**src/rtl/rat_recovery_seq.sv**
```systemverilog
// rat_recovery_seq: recovery sequencer for the rename stage.
// On a flush it snapshots the committed RAT, replays it into the front RAT
// one entry per cycle, rebuilds the physical free mask from the same
// snapshot, and holds rename stalled until the sequence is over.
module rat_recovery_seq #(
  parameter int ARCH_REGS = 32,
  parameter int PHY_WIDTH = 6,
  parameter int PHY_REGS  = 64
) (
  input  logic                           clk,
  input  logic                           rst,
  input  logic                           flush_req,
  input  logic [PHY_WIDTH*ARCH_REGS-1:0] back_rat,
  output logic                           rename_stall,
  output logic                           frat_we,
  output logic [$clog2(ARCH_REGS)-1:0]   frat_waddr,
  output logic [PHY_WIDTH-1:0]           frat_wdata,
  output logic                           free_mask_valid,
  output logic [PHY_REGS-1:0]            free_mask,
  output logic                           recovery_done,
  output logic                           map_err
);

  localparam int IDX_W = $clog2(ARCH_REGS);

  typedef enum logic [1:0] {
    IDLE,
    COPY,
    REBUILD,
    DONE
  } state_t;

  state_t                         state;
  logic [IDX_W-1:0]               idx;
  logic [PHY_WIDTH*ARCH_REGS-1:0] snapshot;
  logic [PHY_REGS-1:0]            used_mask;
  logic [PHY_REGS-1:0]            free_mask_q;
  logic                           map_err_q;

  logic [PHY_WIDTH-1:0]           cur_phys;
  logic                           cur_in_range;
  logic [PHY_REGS-1:0]            cur_bit;
  logic                           cur_dup;
  logic                           last_entry;

  // Entry being copied this cycle, and whether it is a legal, unused phys reg.
  // An out-of-range entry contributes no mask bit so it cannot corrupt the free list.
  assign cur_phys     = snapshot[int'(idx)*PHY_WIDTH +: PHY_WIDTH];
  assign cur_in_range = ({{(32-PHY_WIDTH){1'b0}}, cur_phys} < 32'(PHY_REGS));
  assign cur_bit      = cur_in_range ? (PHY_REGS'(1) << cur_phys) : '0;
  assign cur_dup      = |(used_mask & cur_bit);
  assign last_entry   = (idx == IDX_W'(ARCH_REGS - 1));

  // Outputs decode from the registered state; the stall also covers the flush
  // cycle itself so no rename slips through before the FSM leaves IDLE.
  assign rename_stall    = flush_req | (state != IDLE);
  assign frat_we         = (state == COPY);
  assign frat_waddr      = (state == COPY) ? idx : '0;
  assign frat_wdata      = (state == COPY) ? cur_phys : '0;
  assign free_mask_valid = (state == REBUILD);
  assign free_mask       = free_mask_q;
  assign recovery_done   = (state == DONE);
  assign map_err         = map_err_q;

  // Recovery FSM: a flush in any state (re)starts from a fresh snapshot; the
  // final free mask is latched on the last copy so it already includes that entry.
  always_ff @(posedge clk or posedge rst) begin
    if (rst) begin
      state       <= IDLE;
      idx         <= '0;
      snapshot    <= '0;
      used_mask   <= '0;
      free_mask_q <= '0;
      map_err_q   <= 1'b0;
    end else if (flush_req) begin
      state     <= COPY;
      idx       <= '0;
      snapshot  <= back_rat;
      used_mask <= '0;
      map_err_q <= 1'b0;
    end else begin
      case (state)
        COPY: begin
          used_mask <= used_mask | cur_bit;
          if (!cur_in_range || cur_dup) begin
            map_err_q <= 1'b1;
          end
          if (last_entry) begin
            free_mask_q <= ~(used_mask | cur_bit);
            state       <= REBUILD;
          end else begin
            idx <= idx + IDX_W'(1);
          end
        end
        REBUILD: state <= DONE;
        DONE:    state <= IDLE;
        default: state <= IDLE;
      endcase
    end
  end

endmodule
```
**config.mk**
```make
export PLATFORM = asap7
export DESIGN_NAME = rat_recovery_seq
export DESIGN_NICKNAME = d
export VERILOG_FILES = /design/src/rtl/rat_recovery_seq.sv
export SDC_FILE = /design/constraint.sdc
export NUM_CORES = 1
export LEC_CHECK = 0
export BUFFER_PORTS_ARGS = -buffer_cell BUFx4_ASAP7_75t_R
export CAP_MARGIN = 15
export CELL_PAD_IN_SITES_DETAIL_PLACEMENT = 0
export CELL_PAD_IN_SITES_GLOBAL_PLACEMENT = 1
export CORE_MARGIN = 2
export CORE_UTILIZATION = 45
export CORNER = BC
export DETAILED_ROUTE_END_ITERATION = 8
export PLACE_DENSITY_LB_ADDON = 0.1
export RECOVER_POWER = 100
export REMOVE_ABC_BUFFERS = 1
export SLEW_MARGIN = 20
export SYNTH_ARGS = -nofsm -noshare
export SYNTH_HDL_FRONTEND = slang
export SYNTH_SLANG_ARGS = --single-unit
```
**constraint.sdc**
```tcl
# times in ps, capacitances in fF
create_clock -name clk -period 865 [get_ports clk]
set_clock_uncertainty 20 [all_clocks]
set_input_delay 129.75 -clock clk [delete_from_list [all_inputs] [get_ports clk]]
set_output_delay 129.75 -clock clk [all_outputs]
set_load 5 [all_outputs]
```
# After elaboration in Yosys (flattened, before gate mapping)
# Index checks and enable logic that the tools add are counted.
word_totals:
  register_bits: 328
  inputBits: 195
  output_inout_bits: 80
  wordCells: 41
op_classes:
  n_addsub: 1
  multipliers: 1
  eq_ne: 6
  shifts: 2
  n_mux: 13
  n_bitwise: 5
  n_reduce_logical: 7
op_table:
  columns: ["cell", "count"]
  rows:
  - ["192-bit by 9-bit indexed part select with 6-bit output", 1]
  - ["64-bit two-way mux", 2]
  - ["64-bit bitwise AND", 1]
  - ["64-bit inverter", 1]
  - ["64-bit bitwise OR", 1]
  - ["64-bit OR reduction", 1]
  - ["1-bit by 6-bit << shifter with 64-bit output, first input constant", 1]
  - ["5-bit two-way mux", 4]
  - ["5-bit by 2-bit multiplier with 7-bit output, second input constant", 1]
  - ["6-bit two-way mux", 1]
  - ["2-bit nonzero test", 3]
  - ["5-bit by 1-bit adder with 5-bit output, second input constant", 1]
  - ["5-bit equality test, second input constant", 1]
  - ["2-bit equality test, second input constant", 2]
  - ["2-bit two-way mux", 2]
  - ["2-bit case mux with 2 select lines", 1]
  - ["2-bit AND reduction", 2]
  - ["1-bit two-way mux", 3]
  - ["3-bit by 2-bit inequality test with 1-bit output, second input constant", 1]
  - ["3-bit AND reduction", 1]
  - ["2-bit by 1-bit equality test with 1-bit output, second input constant", 1]
  - ["2-bit inequality test, second input constant", 1]
  - ["1-bit inverter", 1]
  - ["1-bit bitwise OR", 1]

# Depth between registers and ports, before layout
# Gate-level depths: netlist of the first run.
depth:
  word_depth: 8
  depth_mapped: 14
  ltp_nobuf: 10

# Worst setup path before layout of the first run
# No wires, ideal clock.
synth_path:
  path_type: "reg-to-output"
  from: "reg idx[0]"
  to: "out frat_wdata[0]"
  arrival_time_ps: 202.2
  required_time_ps: 715.2
  slack_ps: 513.0
  stages_incl_launch_ff: 8
  n_path_buf: 2
  path_cell_list: "DFFASRHQNx1 > BUFx3 > BUFx2 > AND2x2 > AO21x1 > AOI221x1 > AO221x1 > AND3x1"
synth_between:
  elab_chain_cells: 3
synth_lines:
  columns: ["element", "line_no", "rtl"]
  rows:
  - ["start, declared", "34", "logic [IDX_W-1:0] idx;"]
  - ["start signal, assigned", "92", "idx <= idx + IDX_W'(1);"]
  - ["5-bit by 2-bit multiplier with 7-bit output", "48", "assign cur_phys = snapshot[int'(idx)*PHY_WIDTH +: PHY_WIDTH];"]
  - ["192-bit by 9-bit indexed part select with 6-bit output", "48", null]
  - ["6-bit two-way mux", "59", "assign frat_wdata = (state == COPY) ? cur_phys : '0;"]
  - ["end, declared", "17", "output logic [PHY_WIDTH-1:0] frat_wdata,"]
# No other way between the ends.

# Worst setup path after layout of the first run
layout_path:
  from: "reg idx[1]"
  to: "out frat_wdata[0]"
# The elaborated chain is that of the path after synthesis.

==> results of run 1 <==
[flip-flops by register name (all words and copies together), names as in the netlist]
name,cells
used_mask,64
snapshot,192
map_err,1
idx,5
state,2
free_mask,64
[cell families after synthesis]
group | after synthesis | synth area share [%]
buffers and inverters | 278 | 6.67
DFF | 328 | 50.2
xor gates and xnor gates | 1 | 0.0647
other | 1 | 0.0177
and+or+nand+nor | 486 | 17.4
AOI/OAI and AO/OA | 564 | 25.6
[routing by layer]
metal / vias up / part of all wire (%) / global-route usage (%) / routed length, um
M3: 1126 / 49 / 20.4 / 3190
M1: 6338 / - / - / -
M4: 230 / 11 / 3.51 / 716
M2: 10100 / 35 / 21.5 / 2250
M7: - / 0.015 / 0 / 1
M6: 2 / 0 / 0 / 0
M5: 2 / 5.4 / 3.36 / 349
[placed cells by master (no fill, tap or decap), types with 7 or more instances in the layout]
cell type	instances
DFFASRHQNx1	328
OR4x1	10
AO221x1	12
OA21x2	250
NOR2x1	44
AND2x2	91
OAI22x1	9
INVx1	151
AO22x1	8
BUFx2	17
BUFx4	273
AO21x1	123
AOI211x1	22
TIEHIx1	328
OR3x1	41
OA211x2	93
BUFx16f	17
AND4x1	17
AOI221x1	26
NAND2x1	258
BUFx8	7
AND3x1	16
[worst paths after layout]
kind / from / endpoint / slack [ps]
max: idx[1] / frat_wdata[0] / 270
min: used_mask[33] / used_mask[33] / 25
max reg2reg: idx[1] / map_err / 287
min reg2reg: used_mask[33] / used_mask[33] / 25
max in group asynchronous: rst / snapshot[21] / 418
min in group asynchronous: rst / used_mask[26] / 90
[power breakdown]
group / internal, mW / total, mW / switching [mW]
registers: 0.463 / 0.494 / 0.0310
clock network: 0.215 / 0.430 / 0.214
logic: 0.141 / 0.314 / 0.173
total: 0.819 / 1.24 / 0.418
[through the flow]
stage          hold WS, ps  TNS (ps)  cells
2_1_floorplan         22.1    -66762   1858
3_3_place_gp          24.3         0   2319
3_5_place_dp          24.5         0   2321
4_1_cts               24.7         0   2353
5_1_grt               26.2         0   2356
6_report              24.9         0   2356
[layout make-up]
type                            instances  share of cell area [%]
Timing Repair Buffer                  294                    10.1
Sequential cell                       328                    42.2
Inverter                              151                    2.24
Tap cell                              172                    1.70
Clock inverter                          8                   0.357
Clock buffer                           24                    2.18
Multi-Input combinational cell       1051                    36.3
Tie cell                              328                    4.87
==> results.cfg, run 1 <==
[run_status]
status = complete, but fails checks
violations = max-capacitance violations, max-slew violations

[floorplanning]
die_width_um = 27.5
fp.dieH_um = 27.5
placementRows = 86
dieArea_um2 = 754
io_pins = 275
coreArea_um2 = 543
initial_core_util_pct = 45.6

[synth]
synth_top_area_share_pct = 50.2
post-synth-top-count-cell = DFFASRHQNx1
synth_common_cells = 328 x DFFASRHQNx1, 258 x NAND2x1, 250 x OA21x2
syn_area_um2 = 248
synth.avg_cell_area_um2 = 0.149
synth_flop_cell = DFFASRHQNx1
synth_cells = 1658
async_flop_share_pct = 100
synth_seq_cells = 328
synth_area_leaders = DFFASRHQNx1 50%, OA21x2 10%, NAND2x1 9.1%, OA211x2 4.4%, AO21x1 4.3%
synth_top_area_cell = DFFASRHQNx1
ys_seq_area_share_pct = 50.2
synth_warnings = 1
synth.distinct_cells = 40

[routing]
drc = 0
viasPerCell = 7.57
ant_nets = 0
drt_iter0_drc = 448
num_vias = 17800
dr.pass1.iters = 4
routed_wirelength_mm = 6.51
wl_per_cell_um = 2.76

[clock_tree]
h-tree-depth = 1
cts_resized = 0
cts_root_buf = BUFx8
clkTransAtPathRegs_ps = 18
cts_tree = built
clock_sinks = 328
clockBufferDepth = 3
clkLatencyLatePin_ps = 72
cts_setup_buffers = 0
cts_buffers = 19
cts_hold_buf = 0

[place]
dpl_worst_slack_ps = 314
port_buffers = 274
place_area_um2 = 288
gp_congestion = 0.605
hpwl_mm = 4.82

[flow_run]
maxCapViolations = 1

[setup_path]
cp.required_ps = 715
max_stage_delay_ps = 102
cp-end-kind = output port
cp_cell_sequence = INVx1 > AND2x2 > AOI221x1 > AO221x1 > AND3x1 > BUFx4
critPathTopFamily = buffers and inverters
reg2reg_depth = 10
crit_type = reg -> out
crit_arrival_ps = 445
worstSetupStartpointType = flop
crit_fanout = 30
cp_slowest_cell = DFFASRHQNx1
worst-path-stages = 6
critPathBufInv = 2

[timing]
max_freq_mhz = 1680
post-route-period-util_pct = 68.8
worst_pin_slew_ps = 360
finalMaxSlewViolations = 106
hold_viol = 0
slew_headroom_pct = -12.5
fin_crit_ps = 595
setup_slack_ps = 270
rsz0062_at_grt = no
final-setup-viol-count = 0

[global_routing]
grt_usage_pct = 9.97
grt_pass1_wl_mm = 9.57
grt_pass1_vias = 15700
grt_overflow = 0
grt_start_max_net_pins = 146

[power]
powerDensity_nw_per_um2 = 4200
vdd_drop_max_mv = 1.72
total_power_mw = 1.24
p_leak_nw = 150

[finish]
register_area_um2 = 124
drive_above_1_share_pct = 35.6
fin_util_pct = 54.2
fill_cells = 2916
multiInputGateArea_um2 = 107
area_delta_synth_final_pct = 18.8
design_area_um2 = 294
layout.nets = 2368
num_antenna_cells = 0

[worst_hold_path]
whs_path_depth = 1
hold_class = reg -> reg
No activity file was read; power rests on OpenSTA's default activity.
==> run 2: changes to the inputs <==
ABC_AREA = 1   (was unset)
CORE_UTILIZATION = 43   (was 45)
clock period = 540 ps   (was 865 ps; I/O delays follow)
==> results.cfg, run 2 <==
[synth]
synth_top_area_cell = DFFASRHQNx1
synth_top_area_share_pct = 44.9
synth_common_cells = 372 x NOR2x1, 328 x DFFASRHQNx1, 288 x AO21x1
synth_compound_area_share_pct = 23.8
synth-simple-area-share_pct = 23.6
synth_warnings = 1
async_flop_share_pct = 100
synth.distinct_cells = 29
synth_comb_area_leader = compound AO/OA/AOI/OAI gates
synth.avg_cell_area_um2 = 0.139
synthAdderAreaFrac_pct = 0
synth_cells = 1989
synth_seq_cells = 328
syn_area_um2 = 277
ys_seq_area_share_pct = 44.9
post-synth-top-count-cell = NOR2x1
synth_flop_cell = DFFASRHQNx1
synth_area_leaders = DFFASRHQNx1 45%, NOR2x1 12%, AO21x1 9.1%, OAI21x1 5.4%, NAND2x1 4.8%
synthXorXnorAreaFrac_pct = 0.0580

[power]
p_leak_nw = 160
total_power_mw = 2.02
vdd_drop_max_mv = 2.62
powerDensity_nw_per_um2 = 6200

[routing]
dr.pass1.iters = 4
routed_wirelength_mm = 6.66
wl_per_cell_um = 2.41
wl_m2_mm = 2.58
drt_iter0_drc = 453
num_vias = 19000
dr_wl_m4_um = 536
dr_wl_m3_mm = 3.21
drc = 0
ant_nets = 0
viasPerCell = 6.86

[finish]
final_common_cell = NOR2x1
largest_reg_flops = 192
regMostFlops = snapshot
layout.nets = 2716
area_delta_synth_final_pct = 17.6
layout_common_cells = 373 x NOR2x1, 328 x DFFASRHQNx1, 328 x TIEHIx1
drive_above_1_share_pct = 20.6
fin_util_pct = 51.3
num_antenna_cells = 0

[setup_path]
cp_cell_sequence = BUFx3 > INVx3 > BUFx6f > AO21x1 > AO21x1 > AND2x2 > AOI21x1 > OAI21x1 > NAND2x2 > AND2x2 > BUFx4
worstSetupStartpointType = flop
critPathTopFamily = buffers and inverters
crit_type = reg -> out
crit_arrival_ps = 422
cp.required_ps = 439
cp-end-kind = output port
crit_fanout = 24
rr_startpoint = idx[4]
critPathBufInv = 4
startpoint = idx[1]
cp_slowest_cell = NAND2x2
max_stage_delay_ps = 55

[place]
hpwl_mm = 4.88
port_buffers = 274
gp_congestion = 0.557

[floorplanning]
initial_core_util_pct = 43.6
placementRows = 93
die_width_um = 29.4
dieArea_um2 = 862
io_pins = 275
coreArea_um2 = 635
fp.dieH_um = 29.4

[global_routing]
grt_pass1_vias = 17300
grt_start_max_net_pins = 82
grt_overflow = 0
grt_pass1_wl_mm = 10.1
grt_usage_pct = 9.04

[clock_tree]
clkLatencyLatePin_ps = 70
cts_root_buf = BUFx8
cts_buffers = 19
cts_setup_buffers = 0
clockBufferDepth = 3
h-tree-depth = 1
clkTransAtPathRegs_ps = 16
cts_tree = built
clock_sinks = 328
cts_resized = 0

[timing]
max_freq_mhz = 1910
slew_headroom_pct = 14.8
hold_viol = 0
rsz0062_at_grt = no
post-route-period-util_pct = 96.9
finalMaxSlewViolations = 0
final-setup-viol-count = 0
worst_pin_slew_ps = 273
fin_crit_ps = 523

[run_status]
status = finished clean

[worst_hold_path]
worstHoldStart = back_rat[21]
hold_class = in -> reg

[flow_run]
maxCapViolations = 0
-- run 2: cell types whose count changed after synthesis, moves of 28 or more --
cell     delta
INVx1      +66
AO21x1    +165
AND2x2     -78
NOR2x1    +328
OA211x2    -28
AOI21x1    +78
NAND2x1   -107
OAI21x1   +128
OA21x2    -172
OR3x1      -40
NAND3x1    +64
-- run 2: area by class of cell --
type	instances	area, um^2
Clock inverter	7	0.583
Inverter	221	9.80
Tap cell	233	6.79
Clock buffer	26	6.90
Timing Repair Buffer	320	32.1
Sequential cell	328	124
Tie cell	328	14.3
Multi-Input combinational cell	1303	131
Fill cell	3458	309
-- run 2: per-stage QoR --
| stage | area (um^2) | TNS, ps | instances | worst slack [ps] | hold WS (ps) |
|---|---|---|---|---|---|
| CTS | 327 | 0 | 2761 | 20.2 | 0.213 |
| floorplan | 280 | -120227 | 2180 | -499 | 26.4 |
| detailed placement | 319 | 0 | 2728 | 76.6 | 28.7 |
| finish | 325 | 0 | 2766 | 16.5 | 6.95 |
| global route | 325 | 0 | 2766 | 2.82 | 0.0333 |
| global placement | 319 | 0 | 2728 | 79.5 | 28.6 |
-- run 2: report_power, final --
| group | leakage, nW | internal [mW] | total [mW] | switching (mW) |
|---|---|---|---|---|
| Combinational | 117 | 0.213 | 0.567 | 0.354 |
| Sequential | 35.9 | 0.701 | 0.752 | 0.0513 |
| Clock | 7.21 | 0.364 | 0.699 | 0.335 |
-- run 2: path summary, 6_finish.rpt --
path                                 endpoint  slack, ps  depth (start not counted)
worst max-delay path            frat_wdata[4]         17                         11
min in group asynchronous       free_mask[54]         47                          2
worst max register to register  free_mask[35]         40                          4
worst min-delay path             snapshot[21]          7                          2
worst min register to register   snapshot[17]         29                          2
max in group asynchronous       snapshot[177]        230                          4
-- run 2: per-layer routing --
metal | vias up | GRT usage, % | part of all wire, %
M7 | - | 0 | 0
M6 | 0 | 0 | 0
M5 | 2 | 2.69 | 5.1
M4 | 206 | 2.63 | 8.0
M3 | 873 | 18.0 | 48
M2 | 10700 | 20.9 | 39
M1 | 7183 | - | -
-- run 2: timing repair --
action | CTS | global route
endpoints found under the setup margin | 0 | 0
hold endpoints to repair | 0 | 4
hold buffers | 0 | 4
-- run 2: cells by family after synthesis --
family,after synthesis
flip-flops,328
buffers and inverters,357
AO/OA/AOI/OAI,646
AND/OR/NAND/NOR,656
other,1
XOR/XNOR,1
-- run 2: worst reg2reg max path: stages, from the launching register on --
cell and delay (ps):
DFFASRHQNx1 82, INVx1 102, AND3x1 106, BUFx2 111
OA21x2 64
==> run 3: changes to the inputs <==
RECOVER_POWER = 25   (was 100)
SLEW_MARGIN = unset   (was 20)
==> results.cfg, run 3 (synthesis results as in run 2) <==
[run_status]
status = finished clean

[timing]
final.setup.tns_ps = 0
final-setup-viol-count = 0
hold_viol = 0
finalMaxSlewViolations = 0
max_freq_mhz = 1910
fin_crit_ps = 523
holdWs_ps = 6.63
post-route-period-util_pct = 96.9
rsz0062_at_grt = no
slew_headroom_pct = 27.3
worst_pin_slew_ps = 233

[global_routing]
grt_pass1_wl_mm = 10.1
grt_usage_pct = 9.04
grt_pass1_vias = 17300
grt_overflow = 0
grt_start_max_net_pins = 82

[routing]
wl_per_cell_um = 2.40
dr_wl_m4_um = 551
drc = 0
routed_wirelength_mm = 6.64
num_vias = 19000
ant_nets = 0
dr_wl_m3_mm = 3.19
dr.pass1.iters = 4
drt_iter0_drc = 486
wl_m2_mm = 2.56
viasPerCell = 6.85

[setup_path]
cp.required_ps = 439
critPathTopFamily = buffers and inverters
rr_startpoint = idx[0]
crit_type = reg -> out
worstSetupStartpointType = flop
crit_fanout = 24
cp_slowest_cell = NAND2x2
critPathBufInv = 4
cp_cell_sequence = BUFx3 > INVx3 > BUFx6f > AO21x1 > AO21x1 > AND2x2 > AOI21x1 > OAI21x1 > NAND2x2 > AND2x2 > BUFx4
max_stage_delay_ps = 55
reg2reg_depth = 19
worst-path-stages = 11
startpoint = idx[1]
crit_arrival_ps = 422
cp-end-kind = output port

[finish]
layout.nets = 2716
regMostFlops = snapshot
design_area_um2 = 327
final-instance-count-excl-fill = 2766
area_delta_synth_final_pct = 18.1
layout_common_cells = 372 x NOR2x1, 328 x DFFASRHQNx1, 328 x TIEHIx1
largest_reg_flops = 192
drive_above_1_share_pct = 21.0
num_antenna_cells = 0
fill_cells = 3455
final_common_cell = NOR2x1

[worst_hold_path]
worstHoldStart = back_rat[11]
hold_class = in -> reg
whs_path_depth = 2

[power]
p_leak_nw = 162
vdd_drop_max_mv = 2.61
total_power_mw = 2.02
powerDensity_nw_per_um2 = 6190

[place]
place_area_um2 = 319
port_buffers = 274
hpwl_mm = 4.88
place_inst = 2728
gp_congestion = 0.557

[floorplanning]
coreArea_um2 = 635
fp.dieH_um = 29.4
placementRows = 93
dieArea_um2 = 862
die_width_um = 29.4
io_pins = 275
initial_core_util_pct = 43.6

[clock_tree]
h-tree-depth = 1
clock_sinks = 328
clkLatencyLatePin_ps = 70
cts_tree = built
clockBufferDepth = 3
clkTransAtPathRegs_ps = 17
cts_root_buf = BUFx8
cts_buffers = 19

[flow_run]
maxCapViolations = 0
==> run 3: cell count changes in the layout (fill, tap and decap cells not counted) <==
cell and delta:
INVx2 +1, BUFx6f +5, AND3x1 -1, BUFx2 -11
NOR2x1 -1, NAND2x1 -4, NOR2x2 +1, NAND3x1 -3
NAND3x2 +3, INVx1 -1, NAND2x2 +4, AND3x4 +1
BUFx3 +6
==> run 3: final cells by class <==
class                           instances  area, um^2  area share, %
Timing Repair Buffer                  320        32.5           9.96
Tie cell                              328        14.3           4.39
Clock buffer                           26        6.90           2.11
Sequential cell                       328         124           38.1
Clock inverter                          7       0.583          0.178
Multi-Input combinational cell       1303         131           40.2
Tap cell                              233        6.79           2.08
Inverter                              221        9.81           3.00
==> run 3: what timing repair did <==
| item | CTS | global route |
|---|---|---|
| hold buffers | 0 | 4 |
| endpoints found under the setup margin | 0 | 0 |
| resized for setup | 0 | 0 |
| hold endpoints to repair | 0 | 4 |
| setup buffers | 0 | 0 |
==> run 3: per-stage QoR <==
step	setup slack, ps	util, %
3_3_place_gp	79.5	50.3
4_1_cts	20.2	51.5
5_1_grt	2.85	51.5
6_report	16.5	51.5
2_1_floorplan	-499	-
3_5_place_dp	76.6	50.3
==> run 3: routing by layer <==
metal / GRT usage (%) / up-vias
M1: - / 7180
M5: 2.69 / 2
M7: 0 / -
M4: 2.63 / 208
M3: 18.0 / 882
M6: 0 / 0
M2: 20.9 / 10700
==> run 3: worst reg2reg max path, stage by stage, from the launching register on <==
cell	delay [ps]
DFFASRHQNx1	61
INVx3	38
BUFx6f	46
BUFx3	27
NOR2x1	27
OAI21x1	12
AOI21x1	11
OAI21x1	17
AOI21x1	14
NOR2x2	29
NAND3x1	29
NOR3x1	28
NAND3x1	16
NAND2x1	16
NOR2x1	11
NAND2x1	15
NOR2x1	12
NAND2x1	10
OAI21x1	9
NAND2x1	10
==> run 3: power by group <==
group          internal, mW  total, mW  switching [mW]
clock network         0.364      0.699           0.335
registers             0.701      0.752          0.0514
logic                 0.212      0.570           0.358
==> run 3: path summary, 6_finish.rpt <==
path | to | slack, ps
setup / recovery | frat_wdata[4] | 17
hold / removal | snapshot[11] | 7
setup reg to reg | map_err | 66
hold reg to reg | snapshot[17] | 29
max in group asynchronous | used_mask[6] | 239
min in group asynchronous | free_mask[54] | 47
